Note: the PDK is modified. The flow below ran on ASAP7 with modified .lib files, in which the cells' delays, pin capacitances and power were randomly rescaled. The results are therefore not those of the original ASAP7. The other PDK files (.lef, .gds, wire RC) are unchanged.

--- src/rtl/match_scoreboard.sv ---
// Cycle-based output comparator: counts samples and mismatches inside a
// start/stop window, latches the first mismatch index and sticky per-bit flags.
module match_scoreboard #(
  parameter int unsigned WIDTH           = 1,
  parameter int unsigned CNT_W           = 32,
  parameter int unsigned TIMEOUT_SAMPLES = 100000
) (
  input  logic             clk,
  input  logic             rst_n,
  input  logic             start,
  input  logic             stop,
  input  logic [WIDTH-1:0] ref_in,
  input  logic [WIDTH-1:0] dut_in,
  input  logic [WIDTH-1:0] care_mask,
  output logic             busy,
  output logic             done,
  output logic             timed_out,
  output logic [CNT_W-1:0] samples,
  output logic [CNT_W-1:0] errors,
  output logic [CNT_W-1:0] first_err_idx,
  output logic             first_err_valid,
  output logic [WIDTH-1:0] bit_err
);

  typedef enum logic [1:0] {
    IDLE = 2'd0,
    RUN  = 2'd1,
    DONE = 2'd2
  } state_e;

  // A timeout larger than the counter can hold can never be reached.
  localparam logic [63:0]      CNT_MAX = (CNT_W >= 64) ? '1 : ((64'd1 << CNT_W) - 64'd1);
  localparam bit               TO_EN   = (TIMEOUT_SAMPLES != 0) && (64'(TIMEOUT_SAMPLES) <= CNT_MAX);
  localparam logic [CNT_W-1:0] TO_CNT  = CNT_W'(TIMEOUT_SAMPLES);
  localparam logic [CNT_W-1:0] ONE     = CNT_W'(1);

  state_e           state_q, state_d;
  logic [CNT_W-1:0] samples_q, samples_d;
  logic [CNT_W-1:0] errors_q, errors_d;
  logic [CNT_W-1:0] fidx_q, fidx_d;
  logic             fvalid_q, fvalid_d;
  logic [WIDTH-1:0] bit_err_q, bit_err_d;
  logic             timed_out_q, timed_out_d;
  logic [WIDTH-1:0] diff;
  logic             mis;

  assign diff = (ref_in ^ dut_in) & care_mask;
  assign mis  = |diff;

  always_comb begin
    state_d     = state_q;
    samples_d   = samples_q;
    errors_d    = errors_q;
    fidx_d      = fidx_q;
    fvalid_d    = fvalid_q;
    bit_err_d   = bit_err_q;
    timed_out_d = timed_out_q;

    if (start) begin
      state_d     = RUN;
      samples_d   = '0;
      errors_d    = '0;
      fidx_d      = '0;
      fvalid_d    = 1'b0;
      bit_err_d   = '0;
      timed_out_d = 1'b0;
    end else if (state_q == RUN) begin
      if (stop) begin
        state_d = DONE;
      end else begin
        if (samples_q != '1) samples_d = samples_q + ONE;
        if (mis) begin
          if (errors_q != '1) errors_d = errors_q + ONE;
          if (!fvalid_q) begin
            fidx_d   = samples_q;
            fvalid_d = 1'b1;
          end
        end
        bit_err_d = bit_err_q | diff;
        if (TO_EN && (samples_d == TO_CNT)) begin
          state_d     = DONE;
          timed_out_d = 1'b1;
        end
      end
    end
  end

  always_ff @(posedge clk or negedge rst_n) begin
    if (!rst_n) begin
      state_q     <= IDLE;
      samples_q   <= '0;
      errors_q    <= '0;
      fidx_q      <= '0;
      fvalid_q    <= 1'b0;
      bit_err_q   <= '0;
      timed_out_q <= 1'b0;
    end else begin
      state_q     <= state_d;
      samples_q   <= samples_d;
      errors_q    <= errors_d;
      fidx_q      <= fidx_d;
      fvalid_q    <= fvalid_d;
      bit_err_q   <= bit_err_d;
      timed_out_q <= timed_out_d;
    end
  end

  assign busy            = (state_q == RUN);
  assign done            = (state_q == DONE);
  assign timed_out       = timed_out_q;
  assign samples         = samples_q;
  assign errors          = errors_q;
  assign first_err_idx   = fidx_q;
  assign first_err_valid = fvalid_q;
  assign bit_err         = bit_err_q;

endmodule

--- config.mk ---
export PLATFORM = asap7
export DESIGN_NAME = match_scoreboard
export DESIGN_NICKNAME = d
export VERILOG_FILES = /design/src/rtl/match_scoreboard.sv
export SDC_FILE = /design/constraint.sdc
export NUM_CORES = 1
export LEC_CHECK = 0
export ABC_AREA = 1
export BC_NLDM_LIB_FILES = /design/modified/asap7sc7p5t_AO_RVT_FF_nldm_211120.lib /design/modified/asap7sc7p5t_INVBUF_RVT_FF_nldm_220122.lib /design/modified/asap7sc7p5t_OA_RVT_FF_nldm_211120.lib /design/modified/asap7sc7p5t_SIMPLE_RVT_FF_nldm_211120.lib /design/modified/asap7sc7p5t_SEQ_RVT_FF_nldm_220123.lib
export BUFFER_PORTS_ARGS = -buffer_cell BUFx2_ASAP7_75t_R
export CAP_MARGIN = 30
export CORE_MARGIN = 2
export CORE_UTILIZATION = 35
export CORNER = BC
export CTS_CLUSTER_SIZE = 8
export DETAILED_ROUTE_END_ITERATION = 6
export PLACE_DENSITY = 0.67
export SYNTH_ARGS = -nofsm -noshare
export SYNTH_HDL_FRONTEND = slang
export SYNTH_SLANG_ARGS = --single-unit
--- constraint.sdc ---
# times in ps, capacitances in fF
create_clock -name clk -period 570 [get_ports clk]
set_input_delay 28.5 -clock clk [delete_from_list [all_inputs] [get_ports clk]]
set_output_delay 28.5 -clock clk [all_outputs]
set_load 5 [all_outputs]
--- asap7_excerpts/config.mk ---
# From asap7/config.mk (excerpt)
# The design's config.mk overrides what is set with ?=.
export DONT_USE_CELLS          = *x1p*_ASAP7* *xp*_ASAP7*
export DONT_USE_CELLS          += SDF* ICG*
export MIN_ROUTING_LAYER       ?= M2
export MIN_CLK_ROUTING_LAYER   ?= M4
export MAX_ROUTING_LAYER       ?= M7
--- asap7_excerpts/tech.lef ---
# From asap7/lef/asap7_tech_1x_201209.lef (excerpt)
LAYER M1
  TYPE ROUTING ;
  DIRECTION VERTICAL ;
  PITCH 0.036 ;
  WIDTH 0.018 ;
END M1
LAYER M2
  TYPE ROUTING ;
  DIRECTION HORIZONTAL ;
  WIDTH 0.018 ;
  PITCH 0.045 0.036 ;
END M2
LAYER M3
  TYPE ROUTING ;
  DIRECTION VERTICAL ;
  PITCH 0.036 ;
  WIDTH 0.018 ;
END M3
LAYER M4
  TYPE ROUTING ;
  DIRECTION HORIZONTAL ;
  PITCH 0.048 ;
  WIDTH 0.024 ;
END M4
LAYER M5
  TYPE ROUTING ;
  DIRECTION VERTICAL ;
  PITCH 0.048 ;
  WIDTH 0.024 ;
END M5
LAYER M6
  TYPE ROUTING ;
  DIRECTION HORIZONTAL ;
  PITCH 0.064 ;
  WIDTH 0.032 ;
END M6
LAYER M7
  TYPE ROUTING ;
  DIRECTION VERTICAL ;
  PITCH 0.064 ;
  WIDTH 0.032 ;
  TYPE ROUTING ;
  DIRECTION VERTICAL ;
END M7
# From asap7/lef/asap7sc7p5t_28_R_1x_220121a.lef (excerpt)
SITE asap7sc7p5t
  CLASS CORE ;
  SIZE 0.054 BY 0.270 ;
END asap7sc7p5t
--- asap7_excerpts/setRC.tcl ---
# From asap7/setRC.tcl (excerpt)
# kohm/um and fF/um, for estimates until the routed wires are extracted.
set_layer_rc -layer M2 -resistance 4.62311E-02 -capacitance 1.84542E-01
set_layer_rc -layer M3 -resistance 3.63251E-02 -capacitance 1.53955E-01
set_layer_rc -layer M4 -resistance 2.03083E-02 -capacitance 1.89434E-01
set_layer_rc -layer M5 -resistance 1.93005E-02 -capacitance 1.71593E-01
set_layer_rc -layer M6 -resistance 1.18619E-02 -capacitance 1.76146E-01
set_layer_rc -layer M7 -resistance 1.25311E-02 -capacitance 1.47030E-01
set_wire_rc -signal -resistance 3.23151E-02 -capacitance 1.73323E-01
set_wire_rc -clock -resistance 5.13971E-02 -capacitance 1.44549E-01
--- asap7_excerpts/modified/cells.lib ---
/* modified .lib (not the original values) */
/* Excerpt of the modified library that the flow read. Cells: for some kinds of gate, the type with
   the most total area after synthesis (run 1). Some cells of the worst setup path after synthesis
   (run 1) are included. Delay tables are given for some arcs of that path, cut to the rows and
   columns near its slews and loads. Further tables are examples, with their first few index points
   only. All files have the units and conditions of the first. Everything else is left out. */
/* /design/modified/asap7sc7p5t_AO_RVT_FF_nldm_211120.lib (modified) */
library (asap7sc7p5t_AO_RVT_FF_nldm_211120) {
  delay_model : table_lookup;
  capacitive_load_unit (1,ff);
  leakage_power_unit : "1pW";
  time_unit : "1ps";
  voltage_unit : "1V";
  nom_voltage : 0.77;
  lu_table_template (delay_template_7x7_x1) {
    variable_1 : input_net_transition;
    variable_2 : total_output_net_capacitance;
  }
  cell (AO22x1_ASAP7_75t_R) {
    area : 0.13122;
    leakage_power () {
      value : 40.9702;
    }
    pin (Y) {
      direction : output;
      function : "(A1 * A2) + (B1 * B2)";
    }
    pin (A1) {
      direction : input;
      capacitance : 0.386063;
      rise_capacitance : 0.386063;
      fall_capacitance : 0.385845;
    }
    pin (A2) {
      direction : input;
      capacitance : 0.419516;
      rise_capacitance : 0.414366;
      fall_capacitance : 0.419516;
    }
    pin (B1) {
      direction : input;
      capacitance : 0.408722;
      rise_capacitance : 0.408722;
      fall_capacitance : 0.403893;
    }
    pin (B2) {
      direction : input;
      capacitance : 0.4335;
      rise_capacitance : 0.4335;
      fall_capacitance : 0.432963;
    }
  }
  cell (AOI21x1_ASAP7_75t_R) {
    area : 0.11664;
    pin (Y) {
      direction : output;
      function : "(!A1 * !B) + (!A2 * !B)";
      timing () {
        related_pin : "A2";
        timing_sense : negative_unate;
        timing_type : combinational;
        cell_fall (delay_template_7x7_x1) {
          index_1 ("10, 20");
          index_2 ("0.72, 1.44, 2.88, 5.76");
          values ( \
            "5.19685, 6.38441, 8.5896, 12.9213", \
            "6.19275, 7.53518, 9.98092, 14.4504" \
          );
        }
      }
    }
    pin (A1) {
      direction : input;
      capacitance : 1.153;
      rise_capacitance : 1.13765;
      fall_capacitance : 1.153;
    }
    pin (A2) {
      direction : input;
      capacitance : 1.01349;
      rise_capacitance : 1.01262;
      fall_capacitance : 1.01349;
    }
    pin (B) {
      direction : input;
      capacitance : 1.15471;
      rise_capacitance : 1.15471;
      fall_capacitance : 1.15239;
    }
  }
}
/* /design/modified/asap7sc7p5t_INVBUF_RVT_FF_nldm_220122.lib (modified) */
library (asap7sc7p5t_INVBUF_RVT_FF_nldm_211120) {
  lu_table_template (delay_template_7x7_x1) {
    variable_1 : input_net_transition;
    variable_2 : total_output_net_capacitance;
  }
  cell (BUFx2_ASAP7_75t_R) {
    area : 0.0729;
    leakage_power () {
      value : 45.2289;
    }
    pin (Y) {
      direction : output;
      function : "A";
    }
    pin (A) {
      direction : input;
      capacitance : 0.571272;
      rise_capacitance : 0.571272;
      fall_capacitance : 0.570939;
    }
  }
  cell (BUFx6f_ASAP7_75t_R) {
    area : 0.1458;
    pin (Y) {
      direction : output;
      function : "A";
      timing () {
        related_pin : "A";
        timing_sense : positive_unate;
        timing_type : combinational;
        cell_fall (delay_template_7x7_x1) {
          index_1 ("5, 10, 20");
          index_2 ("5.76, 11.52");
          values ( \
            "16.0845, 19.4008", \
            "18.1308, 21.4715", \
            "21.8825, 25.162" \
          );
        }
      }
    }
    pin (A) {
      direction : input;
      capacitance : 1.31983;
      rise_capacitance : 1.31983;
      fall_capacitance : 1.31632;
    }
  }
  cell (INVx1_ASAP7_75t_R) {
    area : 0.04374;
    leakage_power () {
      value : 15.6558;
    }
    pin (Y) {
      direction : output;
      function : "!A";
    }
    pin (A) {
      direction : input;
      capacitance : 0.526461;
      rise_capacitance : 0.526432;
      fall_capacitance : 0.526461;
    }
  }
  cell (INVx3_ASAP7_75t_R) {
    area : 0.0729;
    pin (Y) {
      direction : output;
      function : "!A";
      timing () {
        related_pin : "A";
        timing_sense : negative_unate;
        timing_type : combinational;
        cell_rise (delay_template_7x7_x1) {
          index_1 ("20, 40, 80");
          index_2 ("2.88, 5.76, 11.52");
          values ( \
            "12.7855, 17.5836, 25.0263", \
            "17.0923, 23.549, 33.3238", \
            "22.9507, 31.6765, 44.4633" \
          );
        }
      }
    }
    pin (A) {
      direction : input;
      capacitance : 1.50878;
      rise_capacitance : 1.50818;
      fall_capacitance : 1.50878;
    }
  }
}
/* /design/modified/asap7sc7p5t_OA_RVT_FF_nldm_211120.lib (modified) */
library (asap7sc7p5t_OA_RVT_FF_nldm_211120) {
  lu_table_template (delay_template_7x7_x1) {
    variable_1 : input_net_transition;
    variable_2 : total_output_net_capacitance;
  }
  cell (OAI21x1_ASAP7_75t_R) {
    area : 0.11664;
    leakage_power () {
      value : 78.7542;
    }
    pin (Y) {
      direction : output;
      function : "(!A1 * !A2) + (!B)";
      timing () {
        related_pin : "A1";
        timing_sense : negative_unate;
        timing_type : combinational;
        cell_rise (delay_template_7x7_x1) {
          index_1 ("5, 10");
          index_2 ("0.72, 1.44");
          values ( \
            "8.23403, 10.3032", \
            "9.85988, 11.8966" \
          );
        }
      }
    }
    pin (A1) {
      direction : input;
      capacitance : 1.05333;
      rise_capacitance : 1.05333;
      fall_capacitance : 1.04118;
    }
    pin (A2) {
      direction : input;
      capacitance : 0.917082;
      rise_capacitance : 0.915968;
      fall_capacitance : 0.917082;
    }
    pin (B) {
      direction : input;
      capacitance : 1.17206;
      rise_capacitance : 1.17153;
      fall_capacitance : 1.17206;
    }
  }
}
/* /design/modified/asap7sc7p5t_SIMPLE_RVT_FF_nldm_211120.lib (modified) */
library (asap7sc7p5t_SIMPLE_RVT_FF_nldm_250407) {
  lu_table_template (delay_template_7x7) {
    variable_1 : input_net_transition;
    variable_2 : total_output_net_capacitance;
  }
  power_lut_template (power_template_7x7) {
    variable_1 : input_transition_time;
    variable_2 : total_output_net_capacitance;
  }
  cell (AND3x1_ASAP7_75t_R) {
    area : 0.08748;
    cell_leakage_power : 34.1756;
    leakage_power () {
      value : 34.1756;
    }
    pin (Y) {
      direction : output;
      function : "(A * B * C)";
    }
    pin (A) {
      direction : input;
      capacitance : 0.542257;
      rise_capacitance : 0.54151;
      fall_capacitance : 0.542257;
    }
    pin (B) {
      direction : input;
      capacitance : 0.508331;
      rise_capacitance : 0.508331;
      fall_capacitance : 0.499059;
    }
    pin (C) {
      direction : input;
      capacitance : 0.535696;
      rise_capacitance : 0.535696;
      fall_capacitance : 0.525787;
    }
  }
  cell (AND3x4_ASAP7_75t_R) {
    area : 0.20412;
    pin (Y) {
      direction : output;
      function : "(A * B * C)";
      timing () {
        related_pin : "A";
        timing_sense : positive_unate;
        timing_type : combinational;
        cell_rise (delay_template_7x7) {
          index_1 ("5, 10, 20");
          index_2 ("2.88, 5.76, 11.52");
          values ( \
            "17.583, 20.3288, 24.887", \
            "18.8568, 21.6013, 26.1546", \
            "21.4308, 24.1642, 28.7138" \
          );
        }
      }
    }
    pin (A) {
      direction : input;
      capacitance : 0.900766;
      rise_capacitance : 0.899081;
      fall_capacitance : 0.900766;
    }
    pin (B) {
      direction : input;
      capacitance : 0.863789;
      rise_capacitance : 0.863789;
      fall_capacitance : 0.836997;
    }
    pin (C) {
      direction : input;
      capacitance : 0.893238;
      rise_capacitance : 0.893238;
      fall_capacitance : 0.865524;
    }
  }
  cell (NAND2x1_ASAP7_75t_R) {
    area : 0.08748;
    cell_leakage_power : 43.8137;
    leakage_power () {
      value : 43.8137;
    }
    pin (Y) {
      direction : output;
      function : "(!A) + (!B)";
      internal_power () {
        related_pin : "B";
        rise_power (power_template_7x7) {
          index_1 ("5, 10, 20");
          index_2 ("0.72, 1.44");
          values ( \
            "0.137266, 0.150076", \
            "0.125194, 0.136309", \
            "0.120927, 0.127576" \
          );
        }
      }
    }
    pin (A) {
      direction : input;
      capacitance : 0.766076;
      rise_capacitance : 0.766076;
      fall_capacitance : 0.74217;
    }
    pin (B) {
      direction : input;
      capacitance : 0.76719;
      rise_capacitance : 0.766047;
      fall_capacitance : 0.76719;
    }
  }
  cell (NAND2x2_ASAP7_75t_R) {
    area : 0.1458;
    pin (Y) {
      direction : output;
      function : "(!A) + (!B)";
      timing () {
        related_pin : "B";
        timing_sense : negative_unate;
        timing_type : combinational;
        cell_fall (delay_template_7x7) {
          index_1 ("10, 20");
          index_2 ("1.44, 2.88, 5.76");
          values ( \
            "5.38627, 6.95959, 9.54014", \
            "6.51429, 8.59163, 11.8865" \
          );
        }
      }
    }
    pin (A) {
      direction : input;
      capacitance : 1.49035;
      rise_capacitance : 1.49035;
      fall_capacitance : 1.44569;
    }
    pin (B) {
      direction : input;
      capacitance : 1.57745;
      rise_capacitance : 1.57474;
      fall_capacitance : 1.57745;
    }
  }
  cell (NOR2x1_ASAP7_75t_R) {
    area : 0.08748;
    cell_leakage_power : 33.9459;
    leakage_power () {
      value : 33.9459;
    }
    pin (Y) {
      direction : output;
      function : "(!A * !B)";
      internal_power () {
        related_pin : "B";
        rise_power (power_template_7x7) {
          index_1 ("5, 10, 20");
          index_2 ("0.72, 1.44, 2.88");
          values ( \
            "0.332183, 0.33986, 0.346034", \
            "0.323648, 0.330014, 0.338404", \
            "0.322139, 0.32537, 0.33072" \
          );
        }
      }
    }
    pin (A) {
      direction : input;
      capacitance : 1.12212;
      rise_capacitance : 1.08433;
      fall_capacitance : 1.12212;
    }
    pin (B) {
      direction : input;
      capacitance : 1.13732;
      rise_capacitance : 1.13732;
      fall_capacitance : 1.1353;
    }
  }
  cell (NOR2x2_ASAP7_75t_R) {
    area : 0.1458;
    pin (Y) {
      direction : output;
      function : "(!A * !B)";
      timing () {
        related_pin : "B";
        timing_sense : negative_unate;
        timing_type : combinational;
        cell_rise (delay_template_7x7) {
          index_1 ("10, 20, 40");
          index_2 ("1.44, 2.88");
          values ( \
            "8.6024, 11.0164", \
            "10.6461, 13.8438", \
            "13.3886, 17.5338" \
          );
        }
      }
    }
    pin (A) {
      direction : input;
      capacitance : 2.17156;
      rise_capacitance : 2.09994;
      fall_capacitance : 2.17156;
    }
    pin (B) {
      direction : input;
      capacitance : 2.29338;
      rise_capacitance : 2.29338;
      fall_capacitance : 2.28903;
    }
  }
  cell (OR5x1_ASAP7_75t_R) {
    area : 0.11664;
    cell_leakage_power : 27.8308;
    leakage_power () {
      value : 27.8308;
    }
    pin (Y) {
      direction : output;
      function : "(A) + (B) + (C) + (D) + (E)";
      timing () {
        related_pin : "A";
        timing_sense : positive_unate;
        timing_type : combinational;
        cell_rise (delay_template_7x7) {
          index_1 ("5, 10");
          index_2 ("0.72, 1.44, 2.88");
          values ( \
            "14.5279, 17.1236, 21.8339", \
            "16.3688, 18.9641, 23.6858" \
          );
        }
      }
    }
    pin (A) {
      direction : input;
      capacitance : 0.555993;
      rise_capacitance : 0.555993;
      fall_capacitance : 0.554127;
    }
    pin (B) {
      direction : input;
      capacitance : 0.512028;
      rise_capacitance : 0.500862;
      fall_capacitance : 0.512028;
    }
    pin (C) {
      direction : input;
      capacitance : 0.510065;
      rise_capacitance : 0.498356;
      fall_capacitance : 0.510065;
    }
    pin (D) {
      direction : input;
      capacitance : 0.510462;
      rise_capacitance : 0.497845;
      fall_capacitance : 0.510462;
    }
    pin (E) {
      direction : input;
      capacitance : 0.550416;
      rise_capacitance : 0.536995;
      fall_capacitance : 0.550416;
    }
  }
  cell (TIEHIx1_ASAP7_75t_R) {
    area : 0.04374;
    cell_leakage_power : 0.67458;
    leakage_power () {
      value : 0.67458;
    }
    pin (H) {
      direction : output;
      function : "1";
    }
  }
  cell (XOR2x2_ASAP7_75t_R) {
    area : 0.16038;
    cell_leakage_power : 132.485;
    leakage_power () {
      value : 132.485;
    }
    pin (Y) {
      direction : output;
      function : "(A * !B) + (!A * B)";
      timing () {
        related_pin : "A";
        timing_sense : non_unate;
        timing_type : combinational;
        cell_rise (delay_template_7x7) {
          index_1 ("5, 10");
          index_2 ("1.44, 2.88");
          values ( \
            "21.5932, 24.0099", \
            "22.9649, 25.3854" \
          );
        }
      }
    }
    pin (A) {
      direction : input;
      capacitance : 0.68712;
      rise_capacitance : 0.633916;
      fall_capacitance : 0.68712;
    }
    pin (B) {
      direction : input;
      capacitance : 0.746401;
      rise_capacitance : 0.746401;
      fall_capacitance : 0.741888;
    }
  }
}
/* /design/modified/asap7sc7p5t_SEQ_RVT_FF_nldm_220123.lib (modified) */
library (asap7sc7p5t_SEQ_RVT_FF_nldm_220123) {
  lu_table_template (delay_template_7x7) {
    variable_1 : input_net_transition;
    variable_2 : total_output_net_capacitance;
  }
  power_lut_template (passive_power_template_7x1) {
    variable_1 : input_transition_time;
  }
  cell (DFFASRHQNx1_ASAP7_75t_R) {
    area : 0.37908;
    leakage_power () {
      value : 165.884;
    }
    pin (QN) {
      direction : output;
      function : "IQN";
      timing () {
        related_pin : "CLK";
        timing_sense : non_unate;
        timing_type : rising_edge;
        cell_fall (delay_template_7x7) {
          index_1 ("5, 10");
          index_2 ("0.72, 1.44, 2.88, 5.76");
          values ( \
            "32.8702, 36.3966, 42.0809, 50.7509", \
            "34.2491, 37.7801, 43.465, 52.1324" \
          );
        }
      }
    }
    pin (CLK) {
      direction : input;
      capacitance : 0.437742;
      rise_capacitance : 0.437742;
      fall_capacitance : 0.437573;
      internal_power () {
        when : "(!D * !RESETN * !SETN * !QN)";
        rise_power (passive_power_template_7x1) {
          index_1 ("5, 10");
          values ( \
            "0.230805, 0.227465" \
          );
        }
      }
    }
    pin (D) {
      direction : input;
      capacitance : 0.542383;
      rise_capacitance : 0.542383;
      fall_capacitance : 0.539845;
    }
    pin (RESETN) {
      direction : input;
      capacitance : 0.698531;
      rise_capacitance : 0.698531;
      fall_capacitance : 0.696264;
    }
    pin (SETN) {
      direction : input;
      capacitance : 1.01308;
      rise_capacitance : 1.01104;
      fall_capacitance : 1.01308;
    }
    ff (IQN,IQNN) {
      clear : "!SETN";
      clocked_on : "CLK";
      next_state : "!D";
      preset : "!RESETN";
    }
  }
}
The following results are with the modified .lib, not the original.
# Word level (Yosys, flattened, before mapping)
# Index checks and enable logic that the tools add are counted.
totals:
  reg_bits: 101
  inputBits: 7
  out_inout_bits: 101
  elab_cells: 62
op_classes:
  addsub: 2
  eq_ne: 7
  n_mux: 32
  bitwise: 3
  n_reduce_logical: 11
op_table:
  columns: ["operator", "n"]
  rows:
  - ["32-bit 2-to-1 mux", 17]
  - ["32-bit by 1-bit adder with 32-bit output (second input constant)", 2]
  - ["32-bit != test (second input constant)", 2]
  - ["32-bit by 17-bit == test with 1-bit output (second input constant)", 1]
  - ["1-bit 2-to-1 mux", 11]
  - ["2-bit 2-to-1 mux", 4]
  - ["4-bit AND reduction", 2]
  - ["2-bit nonzero test", 4]
  - ["3-bit AND reduction", 2]
  - ["2-bit != test (second input constant)", 2]
  - ["2-bit AND reduction", 2]
  - ["3-bit nonzero test", 1]
  - ["2-bit by 1-bit == test with 1-bit output (second input constant)", 1]
  - ["2-bit == test (second input constant)", 1]
  - ["1-bit AND", 1]
  - ["1-bit bitwise OR", 1]
  - ["1-bit bitwise XOR", 1]

# Longest topological paths before layout
# Gate-level depths: netlist (run 1).
depth:
  ltp_word: 10
  depth_mapped: 17
  ltp_nobuf: 16

# Worst setup path after synthesis (run 1)
# OpenSTA, ideal clock, no wires.
synth_timing:
  path_type: "register to register"
  startpoint: "register errors_q[2] (netlist: errors[2])"
  endpoint: "register errors_q[17] (netlist: errors[17])"
  setup_ps: 13.3
  t_arrival_ps: 234.2
  required_time_ps: 556.7
  path_slack_ps: 322.5
  stages_incl_launch_ff: 14
  path_buffers: 2
  synth_period_minus_slack_ps: 247.5
  cell_sequence: "DFFASRHQNx1 -> INVx3 -> AND3x1 -> AND3x4 -> AND2x4 -> NAND3x2 -> NOR2x2 -> NAND2x2 -> INVx2 -> AOI21x1 -> BUFx6f -> BUFx6f -> AO21x1 -> AOI21x1"
synth_via:
  elab_chain_len: 6
  elab_cells_between_ends: 9
  cone_classes: "1 x add/sub; 1 x eq/ne; 5 x mux; 2 x reduce/logical"
synth_lines:
  columns: ["item", "line_no", "text"]
  rows:
  - ["start, declared", "39", "logic [CNT_W-1:0] errors_q, errors_d;"]
  - ["start signal, assigned", "100", "errors_q <= errors_d;"]
  - ["32-bit by 1-bit adder with 32-bit output", "73", "if (errors_q != '1) errors_d = errors_q + ONE;"]
  - ["32-bit 2-to-1 mux", "73", null]
  - ["32-bit 2-to-1 mux", "72", "if (mis) begin"]
  - ["32-bit 2-to-1 mux", "68", "if (stop) begin"]
  - ["32-bit 2-to-1 mux", "67", "end else if (state_q == RUN) begin"]
  - ["32-bit 2-to-1 mux", "59", "if (start) begin"]
# Several ways; a longest one is shown, not always the timed one. The select of a mux whose other input is x is not followed.
# A chain may end at the register's enable or synchronous reset.

# Final worst setup path (run 1)
layout_timing:
  startpoint: "register errors_q[1] (netlist: errors[1])"
  endpoint: "register errors_q[28] (netlist: errors[28])"
# Same word-level chain as after synthesis.

# Use of the excerpt's cells after synthesis (run 1)
synth_cells_by_type:
  columns: ["lib_cell", "n", "total_area_um2"]
  rows:
  - ["DFFASRHQNx1", 101, 38.287]
  - ["NAND2x1", 141, 12.335]
  - ["NOR2x1", 73, 6.386]
  - ["INVx1", 140, 6.124]
  - ["AO22x1", 32, 4.199]
  - ["AOI21x1", 35, 4.082]
  - ["OAI21x1", 19, 2.216]
  - ["AND3x1", 18, 1.575]
  - ["BUFx2", 19, 1.385]
  - ["NOR2x2", 7, 1.021]
  - ["XOR2x2", 6, 0.962]
  - ["NAND2x2", 5, 0.729]
  - ["BUFx6f", 4, 0.583]
  - ["INVx3", 3, 0.219]
  - ["AND3x4", 1, 0.204]
  - ["OR5x1", 1, 0.117]
  - ["TIEHIx1", 1, 0.044]
  - ["other types (20)", 130, 16.694]
  - ["all cells", 736, 97.161]

# Slew, load and delay along the worst setup path after synthesis (run 1)
# OpenSTA, ideal clock, no wires.
synth_launch:
  path_type: "register to register"
  launch_clk_at_ps: 0.0
synth_path_arcs:
  columns: ["lib_cell", "pins", "edges", "input_transition_ps", "load_cap_fF", "arc_delay_ps", "out_arrival_ps"]
  rows:
  - ["DFFASRHQNx1", "CLK -> QN", "rise -> fall", 0.0, 2.75, 40.2, 40.2]
  - ["INVx3", "A -> Y", "fall -> rise", 23.5, 7.08, 20.4, 60.6]
  - ["AND3x1", "B -> Y", "rise -> rise", 26.2, 2.43, 24.3, 84.9]
  - ["AND3x4", "A -> Y", "rise -> rise", 17.8, 3.36, 21.3, 106.3]
  - ["AND2x4", "A -> Y", "rise -> rise", 11.2, 3.39, 14.7, 120.9]
  - ["NAND3x2", "A -> Y", "rise -> fall", 9.7, 6.22, 10.1, 131.0]
  - ["NOR2x2", "B -> Y", "fall -> rise", 18.6, 2.58, 12.8, 143.9]
  - ["NAND2x2", "B -> Y", "rise -> fall", 16.7, 2.70, 7.8, 151.7]
  - ["INVx2", "A -> Y", "fall -> rise", 10.0, 4.18, 13.8, 165.5]
  - ["AOI21x1", "A2 -> Y", "rise -> fall", 19.5, 1.89, 8.2, 173.7]
  - ["BUFx6f", "A -> Y", "fall -> fall", 11.6, 9.27, 20.8, 194.5]
  - ["BUFx6f", "A -> Y", "fall -> fall", 13.7, 7.74, 20.7, 215.2]
  - ["AO21x1", "A1 -> Y", "fall -> fall", 12.2, 1.15, 13.3, 228.4]
  - ["AOI21x1", "B -> Y", "fall -> rise", 7.2, 0.54, 5.8, 234.2]
synth_capture:
  t_arrival_ps: 234.2
  required_time_ps: 556.7
  path_slack_ps: 322.5

The following results are with the modified .lib, not the original.
==> impl_metrics.py, run 1 <==
metrics = {
    "synthesis": {
        "synthArstFlopShare": 1.00,
        "synth-seq-area-share": 0.394,
        "synth_flop_cell": "DFFASRHQNx1",
        "synthCells": 736,
        "ys_warn_count": 1,
        "synth_top_area_cell": "DFFASRHQNx1",
        "synth_cell_types": 37,
        "synth_area_um2": 97.2,
        "synth_comb_area_leader": "simple AND/OR/NAND/NOR gates",
        "yosysTopAreaCellShare": 0.394,
        "synth_compound_area_frac": 0.213,
        "ys_seq_elements": 101,
        "yosys.area_share.adder": 0,
        "synth-simple-area-share": 0.292,
        "syn_area_per_cell_um2": 0.132,
        "synthTopCellsByArea": "DFFASRHQNx1 (39%), NAND2x1 (13%), NOR2x1 (6.6%), INVx1 (6.3%), AO22x1 (4.3%)",
        "synth-xor-area-share": 0.00990,
    },
    "floorplanning": {
        "die_h_um": 20.7,
        "dieArea_um2": 427,
        "die_w_um": 20.7,
        "io_pins": 108,
        "start_util": 0.356,
        "rows": 61,
        "core_um2": 273,
    },
    "power_and_ir_drop": {
        "irDropWorstVdd_mv": 1.22,
        "power_leakage_nw": 34.3,
        "power_density_nw_per_um2": 2410,
        "finalPower_mw": 0.273,
    },
    "timing": {
        "setup_violations": 0,
        "finalSetupTns_ps": 0,
        "fin_crit_sh": 0.500,
        "rsz0062_at_grt": "false",
        "worst_pin_slew_ps": 162,
        "timing.max_slew.rel_slack": 0.493,
        "maxSlewViolCount": 0,
        "min_period_ps": 285,
        "finalClockSkew_ps": 4.19,
        "clock.fmax_ghz": 3.51,
        "final-hold-violation-count": 0,
    },
    "detailed_routing": {
        "wl_m2_um": 891,
        "first_pass_iters": 4,
        "wl_m3_um": 1110,
        "vias_per_cell": 6.65,
        "postRouteAntennaNets": 0,
        "wl_per_cell_um": 2.15,
        "drt_iter0_drc": 203,
        "drcViolationCount": 0,
        "drt-total-wl_um": 2290,
        "dr_wl_m4_um": 221,
        "top_layer_used": "M5",
        "vias": 7070,
    },
    "place": {
        "place_hpwl_um": 1760,
        "port-buffer-count": 107,
        "place.gp.congestion": 0.572,
    },
    "outcome": {
        "run_status": "finished clean",
    },
    "setup_path": {
        "crit_chain": "NOR2x2 > AND3x1 > AND3x4 > AND2x4 > NAND3x2 > NOR2x2 > NAND2x2 > INVx2 > AOI21x1 > BUFx6f > INVx3 > NAND2x1 > OAI21x1",
        "crit-reg2reg-launch": "errors[1]",
        "cp_data_required_time_ps": 619,
        "crit_type": "flop to flop",
        "crit_fanout": 12,
        "reg2reg_depth": 13,
        "startpoint_type": "flop",
        "arrival_ps": 334,
        "reg2reg_to": "errors[28]",
        "cp_slowest_cell": "DFFASRHQNx1",
        "critical-path-max-stage-delay_ps": 51,
        "path_common_cell": "NOR2x2",
        "r2r_slack_ps": 285,
        "worst_setup_path_end_kind": "flop",
    },
    "cells_and_area": {
        "fillers": 1421,
        "layout.nets": 944,
        "layout_common_cells": "INVx1 (142), NAND2x1 (141), BUFx2 (110)",
        "drive_above_1_share": 0.194,
        "area_growth_pct": 16.5,
        "antennaDiodeCount": 0,
        "layout_commonest_cell": "INVx1",
    },
    "global_routing": {
        "grt_max_degree": 46,
        "first_global_vias": 6424,
        "grt-ovfl-total": 0,
        "grt_pass1_wl_um": 3550,
        "grt_usage": 0.0643,
    },
    "min_path": {
        "hold-path-endpoint": "errors[31]",
        "min_delay_path_depth": 2,
        "hold_path_class": "input port to flop",
        "hold_path_startpoint": "start",
    },
    "flow_run": {
        "cap_violations": 0,
    },
    "clock_tree": {
        "hold_buffers": 3,
        "cts_tree": "built",
        "htree_levels": 3,
        "clockBufferDepth": 2,
        "cts_buffers": 9,
        "cts_setup_buffers": 0,
        "root_buffer": "BUFx4",
        "cts_resized": 0,
        "clock_sinks": 101,
        "clk_pin_slew_ps": 24,
        "worstSkewPairLatency_ps": 62,
    },
}
[how the worst max path moves through the flow]
stage                     startpoint    endpoint  depth (start not counted)
after floorplan            errors[2]  errors[17]                         13
after CTS                  errors[1]  errors[28]                         13
after global placement     errors[0]  errors[29]                         11
final                      errors[1]  errors[28]                         13
after global routing       errors[1]  errors[28]                         13
after detailed placement       start  samples[3]                          5
[per-layer routing]
layer  up-vias  GRT usage
M7           -          0
M6           0          0
M5           0     0.0158
M4          79     0.0235
M3         375      0.128
M2        3952      0.147
M1        2664          -
[power breakdown]
| part | switching, mW | internal [mW] |
|---|---|---|
| logic | 0.0409 | 0.00914 |
| registers | 0.00411 | 0.104 |
| clock network | 0.0826 | 0.0319 |
| total | 0.128 | 0.145 |
[final cells by class]
type / count / area (um^2) / area share
multi-input cells: 462 / 50.1 / 0.442
flip-flops and latches: 101 / 38.3 / 0.338
repair buffers: 115 / 8.86 / 0.0783
inverters: 147 / 6.58 / 0.0581
tie cells: 101 / 4.42 / 0.0390
well taps: 122 / 3.56 / 0.0314
clock buffers: 10 / 1.06 / 0.00940
clock inverters: 5 / 0.335 / 0.00296
[registers in the layout, summed over array words and instances, names as in the netlist]
| register | count |
|---|---|
| samples | 32 |
| state_q | 2 |
| first_err_valid | 1 |
| first_err_idx | 32 |
| bit_err | 1 |
| timed_out | 1 |
| errors | 32 |
[synthesized netlist by cell type, drive strengths merged (3+ instances only)]
cell,number
AOI21,35
OAI22,10
OAI21,19
AO21,22
AND2,16
AND4,3
AOI22,5
DFFASRHQN,101
AO32,21
AND3,19
NAND3,23
BUF,25
NAND2,146
NOR2,80
OA21,4
AOI211,8
AO22,32
AO31,7
XOR2,6
INV,147
[metrics by stage]
stage | util | setup slack [ps] | instances | cell area (um^2) | hold slack [ps]
3_3_place_gp | 0.406 | 255 | 1042 | 111 | 31.5
5_1_grt | 0.415 | 273 | 1063 | 113 | 0.291
2_1_floorplan | - | 322 | 836 | 102 | 13.3
6_report | 0.415 | 285 | 1063 | 113 | 2.60
3_5_place_dp | 0.409 | 273 | 1045 | 112 | 32.2
4_1_cts | 0.415 | 285 | 1063 | 113 | 0.866
[worst max-delay path: cells and delay by family (launching register included)]
family,cells,cell delay [ps]
compound gates,2,29
buf+inv,3,67
flops,1,51
simple gates,8,119
[logic make-up after synthesis]
logic type	after synthesis
flip-flops	101
AND/OR/NAND/NOR	292
buffers and inverters	172
AO/OA/AOI/OAI	164
other	1
XOR/XNOR	6
Note: power is estimated with default switching activity, not from simulation.
==> run 2: changes to the inputs <==
ABC_AREA = 0   (was 1)
PLACE_DENSITY = 0.68   (was 0.67)
clock period = 280 ps   (was 570 ps; I/O delays follow)
The following results are with the modified .lib, not the original.
==> run 2 against run 1 <==
The run now ends with negative setup slack unresolved; clock-buffer cell count is the same; worst setup slack worse by 300 ps; power increased by 110%; clock power is 140% higher; largest cell class is now registers.
==> impl_metrics.py, run 2 <==
metrics = {
    "power_and_ir_drop": {
        "power_density_nw_per_um2": 5520,
        "power_leakage_nw": 37.7,
        "internal_power_mw": 0.327,
        "p_seq_frac": 0.367,
        "comb_power_share": 0.175,
        "irDropWorstVdd_mv": 2.83,
        "clkPwrFrac": 0.458,
        "power_switching_mw": 0.257,
        "p_sw_frac": 0.440,
    },
    "detailed_routing": {
        "drt-total-wl_um": 2030,
        "first_pass_iters": 4,
        "vias": 6552,
        "postRouteAntennaNets": 0,
        "vias_per_cell": 6.51,
        "wl_per_cell_um": 2.02,
        "drt_iter0_drc": 127,
        "drcViolationCount": 0,
    },
    "synthesis": {
        "synth_cell_types": 38,
        "yosysTopAreaCellShare": 0.473,
        "ys_warn_count": 1,
        "synthCells": 592,
        "synthArstFlopShare": 1.00,
        "synth-seq-area-share": 0.473,
        "ys_top_cells_by_count": "INVx1 (121), DFFASRHQNx1 (101), AND3x1 (56)",
        "synth_top_area_cell": "DFFASRHQNx1",
        "synth_most_common_cell": "INVx1",
        "synth_area_um2": 80.9,
        "ys_seq_elements": 101,
        "synth_flop_cell": "DFFASRHQNx1",
        "synthTopCellsByArea": "DFFASRHQNx1 (47%), INVx1 (6.5%), AND3x1 (6.1%), AO21x1 (5.6%), OR3x1 (4.5%)",
        "syn_area_per_cell_um2": 0.137,
    },
    "floorplanning": {
        "io_pins": 108,
        "die_w_um": 19.2,
        "start_util": 0.360,
        "core_um2": 225,
        "dieArea_um2": 369,
        "rows": 55,
        "die_h_um": 19.2,
    },
    "timing": {
        "worst_pin_slew_ps": 164,
        "min_period_ps": 295,
        "fin_crit_sh": 1.05,
        "setup_violations": 2,
        "clock.fmax_ghz": 3.39,
        "rsz0062_at_grt": "true",
        "maxSlewViolCount": 0,
        "finalClockSkew_ps": 6.24,
        "fin_ws_ps": -15.3,
        "timing.max_slew.rel_slack": 0.487,
        "final-hold-violation-count": 0,
    },
    "global_routing": {
        "first_global_vias": 5834,
        "grt_max_degree": 79,
        "grt_pass1_wl_um": 3140,
        "grt_usage": 0.0660,
        "grt-ovfl-total": 0,
    },
    "min_path": {
        "min_delay_path_depth": 5,
        "hold_path_startpoint": "stop",
        "hold_path_class": "input port to flop",
        "hold-path-endpoint": "state_q[0]",
    },
    "cells_and_area": {
        "layout_commonest_cell": "INVx1",
        "stdcell_count": 1006,
        "layout_common_cells": "INVx1 (121), BUFx2 (117), DFFASRHQNx1 (101), TIEHIx1 (101), BUFx3 (100)",
        "multi_input_area_um2": 34.7,
        "area_growth_pct": 30.9,
        "layout.nets": 898,
        "fillers": 1219,
        "stdcell_area_um2": 106,
        "regArea_um2": 38.3,
        "drive_above_1_share": 0.353,
        "antennaDiodeCount": 0,
    },
    "clock_tree": {
        "cts_tree": "built",
        "worstSkewPairLatency_ps": 62,
        "clockBufferDepth": 2,
        "htree_levels": 3,
        "cts_buffers": 9,
        "clk_pin_slew_ps": 24,
        "root_buffer": "BUFx4",
        "clock_sinks": 101,
    },
    "place": {
        "dp.cells": 964,
        "dpl-instance-area_um2": 102,
        "place.gp.congestion": 0.552,
        "port-buffer-count": 107,
        "place_hpwl_um": 1520,
    },
    "setup_path": {
        "r2r_slack_ps": -15,
        "reg2reg_to": "state_q[1]",
        "cp_data_required_time_ps": 328,
        "reg2reg_depth": 9,
        "worst_setup_path_end_kind": "flop",
        "crit_type": "flop to flop",
        "startpoint_type": "flop",
        "crit_fanout": 6,
        "arrival_ps": 343,
        "crit-reg2reg-launch": "samples[7]",
    },
    "flow_run": {
        "cap_violations": 0,
    },
    "outcome": {
        "run_status": "finished with violations",
        "failed_checks": "negative setup slack",
    },
}
run 2: how the worst max path moves through the flow:
| stage | from | end | slack [ps] | depth (start not counted) |
|---|---|---|---|---|
| after floorplan | samples[3] | state_q[1] | -21 | 10 |
| after global placement | samples[3] | state_q[1] | -17 | 9 |
| after detailed placement | samples[3] | state_q[1] | -20 | 9 |
| after CTS | samples[7] | state_q[1] | -15 | 9 |
| after global routing | samples[7] | state_q[1] | -22 | 9 |
| final | samples[7] | state_q[1] | -15 | 9 |
run 2: critical path, stage by stage (launching register included):
cell and delay, ps:
DFFASRHQNx1 41, OR5x1 50, OR4x2 50, BUFx6f 23, NOR3x2 12, OA222x2 28
AND4x1 18, AND4x2 26, OA21x2 18, OA21x2 16
run 2: power groups by stage:
stage | Combinational (mW) | Clock (mW) | Sequential, mW
6_report | 0.102 | 0.268 | 0.214
5_1_grt | 0.109 | 0.287 | 0.215
4_1_cts | 0.102 | 0.272 | 0.214
3_5_place_dp | 0.0973 | 0 | 0.222
3_3_place_gp | 0.0963 | 0 | 0.221
2_1_floorplan | 0.0649 | 0 | 0.223
run 2: area by class of cell:
class	instances	share of cell area
Timing Repair Buffer	222	0.171
Clock inverter	6	0.00496
Multi-Input combinational cell	335	0.328
Sequential cell	101	0.362
Tap cell	110	0.0303
Clock buffer	10	0.0128
Tie cell	101	0.0417
Inverter	121	0.0501
run 2: logic make-up (layout without fill, tap and decap cells):
kind of cell,after synthesis,in the layout,synth area share
xor+xnor,17,17,0.0339
compound gates,124,124,0.169
simple gates,194,194,0.225
buf+inv,155,359,0.0982
flops,101,101,0.473
other cells,1,101,0.000541
run 2: what timing repair did:
item,CTS,global route
resized for setup,4,1
setup endpoints to repair,13,17
pin swaps,10,18
setup buffers,8,8
endpoints found under the hold margin,113,0
hold buffers,10,0
run 2: per-layer routing:
metal  up-vias  wire length (um)  GRT usage
M2        3628               838      0.162
M7           -                 0          0
M1        2474                 -          -
M6           0                 0          0
M5           0                43     0.0129
M4          62               222     0.0243
M3         388               926      0.124
run 2: through the flow:
stage / TNS (ps) / utilization / hold WS (ps) / setup WS [ps] / power [mW]
2_1_floorplan: -57.8 / - / -1.21 / -21.1 / 0.287
3_3_place_gp: -35.1 / 0.452 / 22.6 / -16.6 / 0.318
3_5_place_dp: -48.2 / 0.453 / 22.6 / -19.8 / 0.319
4_1_cts: -19.0 / 0.468 / 2.60 / -14.8 / 0.588
5_1_grt: -42.0 / 0.472 / 2.93 / -22.4 / 0.611
6_report: -19.9 / 0.472 / 5.05 / -15.3 / 0.584
==> run 3: changes to the inputs <==
ABC_AREA = 1   (was 0)
PLACE_DENSITY = 0.67   (was 0.68)
TNS_END_PERCENT = 20   (was default)
The following results are with the modified .lib, not the original.
==> run 3 against run 2 <==
The flow now finishes without violations; global-route usage up 0.13 points; non-clock buffer count down 78; sequential power up 3%; register-to-register slack better by 26 ps; clock-buffer cell count up 3; power up 7.4%; wire length up 17%; utilization down 4.4 points; critical path depth up 4; combinational power up 5%; via count up 10%.
==> impl_metrics.py, run 3 (synthesized netlist as in run 1, its figures left out) <==
metrics = {
    "outcome": {
        "run_status": "finished clean",
    },
    "detailed_routing": {
        "drt_iter0_drc": 136,
        "wl_per_cell_um": 2.17,
        "vias_per_cell": 6.62,
        "vias": 7231,
        "postRouteAntennaNets": 0,
        "drt-total-wl_um": 2370,
        "first_pass_iters": 4,
        "drcViolationCount": 0,
    },
    "cells_and_area": {
        "layout.nets": 973,
        "layout_commonest_cell": "NAND2x1",
        "layout_common_cells": "NAND2x1 (141), INVx1 (140), BUFx2 (117)",
        "stdcell_count": 1093,
        "drive_above_1_share": 0.222,
        "antennaDiodeCount": 0,
        "stdcell_area_um2": 117,
        "fillers": 1404,
        "area_growth_pct": 20.3,
    },
    "global_routing": {
        "grt_usage": 0.0672,
        "grt_max_degree": 38,
        "grt_pass1_wl_um": 3670,
        "grt-ovfl-total": 0,
        "first_global_vias": 6648,
    },
    "floorplanning": {
        "start_util": 0.356,
        "die_w_um": 20.7,
        "die_h_um": 20.7,
        "core_um2": 273,
        "io_pins": 108,
        "dieArea_um2": 427,
        "rows": 61,
    },
    "clock_tree": {
        "root_buffer": "BUFx4",
        "worstSkewPairLatency_ps": 64,
        "htree_levels": 3,
        "clock_sinks": 101,
        "cts_buffers": 9,
        "clk_pin_slew_ps": 26,
        "cts_tree": "built",
        "clockBufferDepth": 2,
    },
    "setup_path": {
        "startpoint_type": "flop",
        "reg2reg_depth": 13,
        "crit_type": "flop to flop",
        "worst_setup_path_end_kind": "flop",
        "arrival_ps": 321,
        "cp_data_required_time_ps": 332,
        "crit_fanout": 17,
    },
    "flow_run": {
        "cap_violations": 0,
    },
    "power_and_ir_drop": {
        "clkPwrFrac": 0.480,
        "internal_power_mw": 0.350,
        "finalPower_mw": 0.628,
        "power_switching_mw": 0.278,
        "power_leakage_nw": 36.0,
        "power_density_nw_per_um2": 5370,
        "comb_power_share": 0.170,
        "p_seq_frac": 0.351,
        "irDropWorstVdd_mv": 2.99,
        "p_sw_frac": 0.443,
    },
    "timing": {
        "worst_pin_slew_ps": 135,
        "clock.fmax_ghz": 3.71,
        "timing.max_slew.rel_slack": 0.579,
        "rsz0062_at_grt": "true",
        "finalClockSkew_ps": 4.89,
        "fin_ws_ps": 10.8,
        "min_period_ps": 269,
        "maxSlewViolCount": 0,
        "final-hold-violation-count": 0,
        "fin_crit_sh": 0.962,
        "setup_violations": 0,
    },
    "min_path": {
        "min_delay_path_depth": 5,
        "hold_path_class": "input port to flop",
    },
    "place": {
        "dp.cells": 1064,
        "place_hpwl_um": 1860,
        "port-buffer-count": 107,
        "place.gp.congestion": 0.590,
        "dpl_worst_slack_ps": 15.1,
        "dpl-instance-area_um2": 113,
    },
}
[run 3: changes by cell type in the layout (fill, tap and decap cells not counted), sizes merged, moves of 22 or more]
cell,change
AND3,-38
AO21,-30
AO22,+31
AOI21,+29
BUF,-75
NAND2,+130
NAND3,+22
NOR2,+73
OR3,-43
OR4,-22
[run 3: repair_timing]
| action | CTS | global route |
|---|---|---|
| setup endpoints to repair | 0 | 4 |
| setup buffers | 0 | 3 |
| hold buffers | 10 | 0 |
| hold endpoints to repair | 41 | 0 |
| resized for setup | 0 | 1 |
[run 3: worst max-delay path, cell delays in order, from the launching register on]
cell and delay [ps]:
DFFASRHQNx1 51, NOR2x2 17, AND3x2 25, AND3x4 20
AND2x4 15, NAND3x2 10, NOR2x2 14, NAND2x2 9
INVx2 15, AOI21x1 17, BUFx6f 29, NAND2x1 14
NAND2x1 7, AOI21x1 7
[run 3: power by group through the flow]
stage	Combinational (mW)	Sequential, mW	Clock, mW
final	0.107	0.220	0.301
after global routing	0.114	0.221	0.326
after CTS	0.108	0.220	0.307
after detailed placement	0.105	0.227	0
after global placement	0.104	0.227	0
after floorplan	0.0761	0.227	0
[run 3: routing by layer]
| layer | wire [um] | part of all wire | global-route usage | vias up |
|---|---|---|---|---|
| M1 | - | - | - | 2723 |
| M2 | 916 | 0.39 | 0.151 | 4036 |
| M3 | 1150 | 0.48 | 0.135 | 395 |
| M4 | 226 | 0.095 | 0.0229 | 77 |
| M5 | 80 | 0.034 | 0.0197 | 0 |
| M6 | 0 | 0 | 0 | 0 |
| M7 | 0 | 0 | 0 | - |
[run 3: stage by stage]
stage	TNS [ps]	hold slack (ps)	utilization
after global placement	0	32.2	0.414
after CTS	0	3.20	0.427
after floorplan	0	-1.21	-
final	0	4.88	0.428
after global routing	-0.213	1.94	0.428
after detailed placement	0	32.3	0.414
[run 3: path summary, 6_finish.rpt]
kind,from,end,slack (ps)
hold / removal,stop,samples[24],5
setup reg to reg,errors[1],errors[9],11
max in group asynchronous,rst_n,first_err_idx[17],200
setup / recovery,errors[1],errors[9],11
hold reg to reg,errors[31],errors[31],33
min in group asynchronous,rst_n,timed_out,12
[run 3: layout make-up]
cell class / instances / area [um^2] / area share
clock inverter: 3 / 0.962 / 0.00824
clock buffer: 13 / 1.82 / 0.0156
tap: 122 / 3.56 / 0.0304
sequential: 101 / 38.3 / 0.328
timing repair buffer: 144 / 11.1 / 0.0952
inverter: 147 / 6.58 / 0.0563
tie: 101 / 4.42 / 0.0378
multi-input combinational: 462 / 50.1 / 0.429
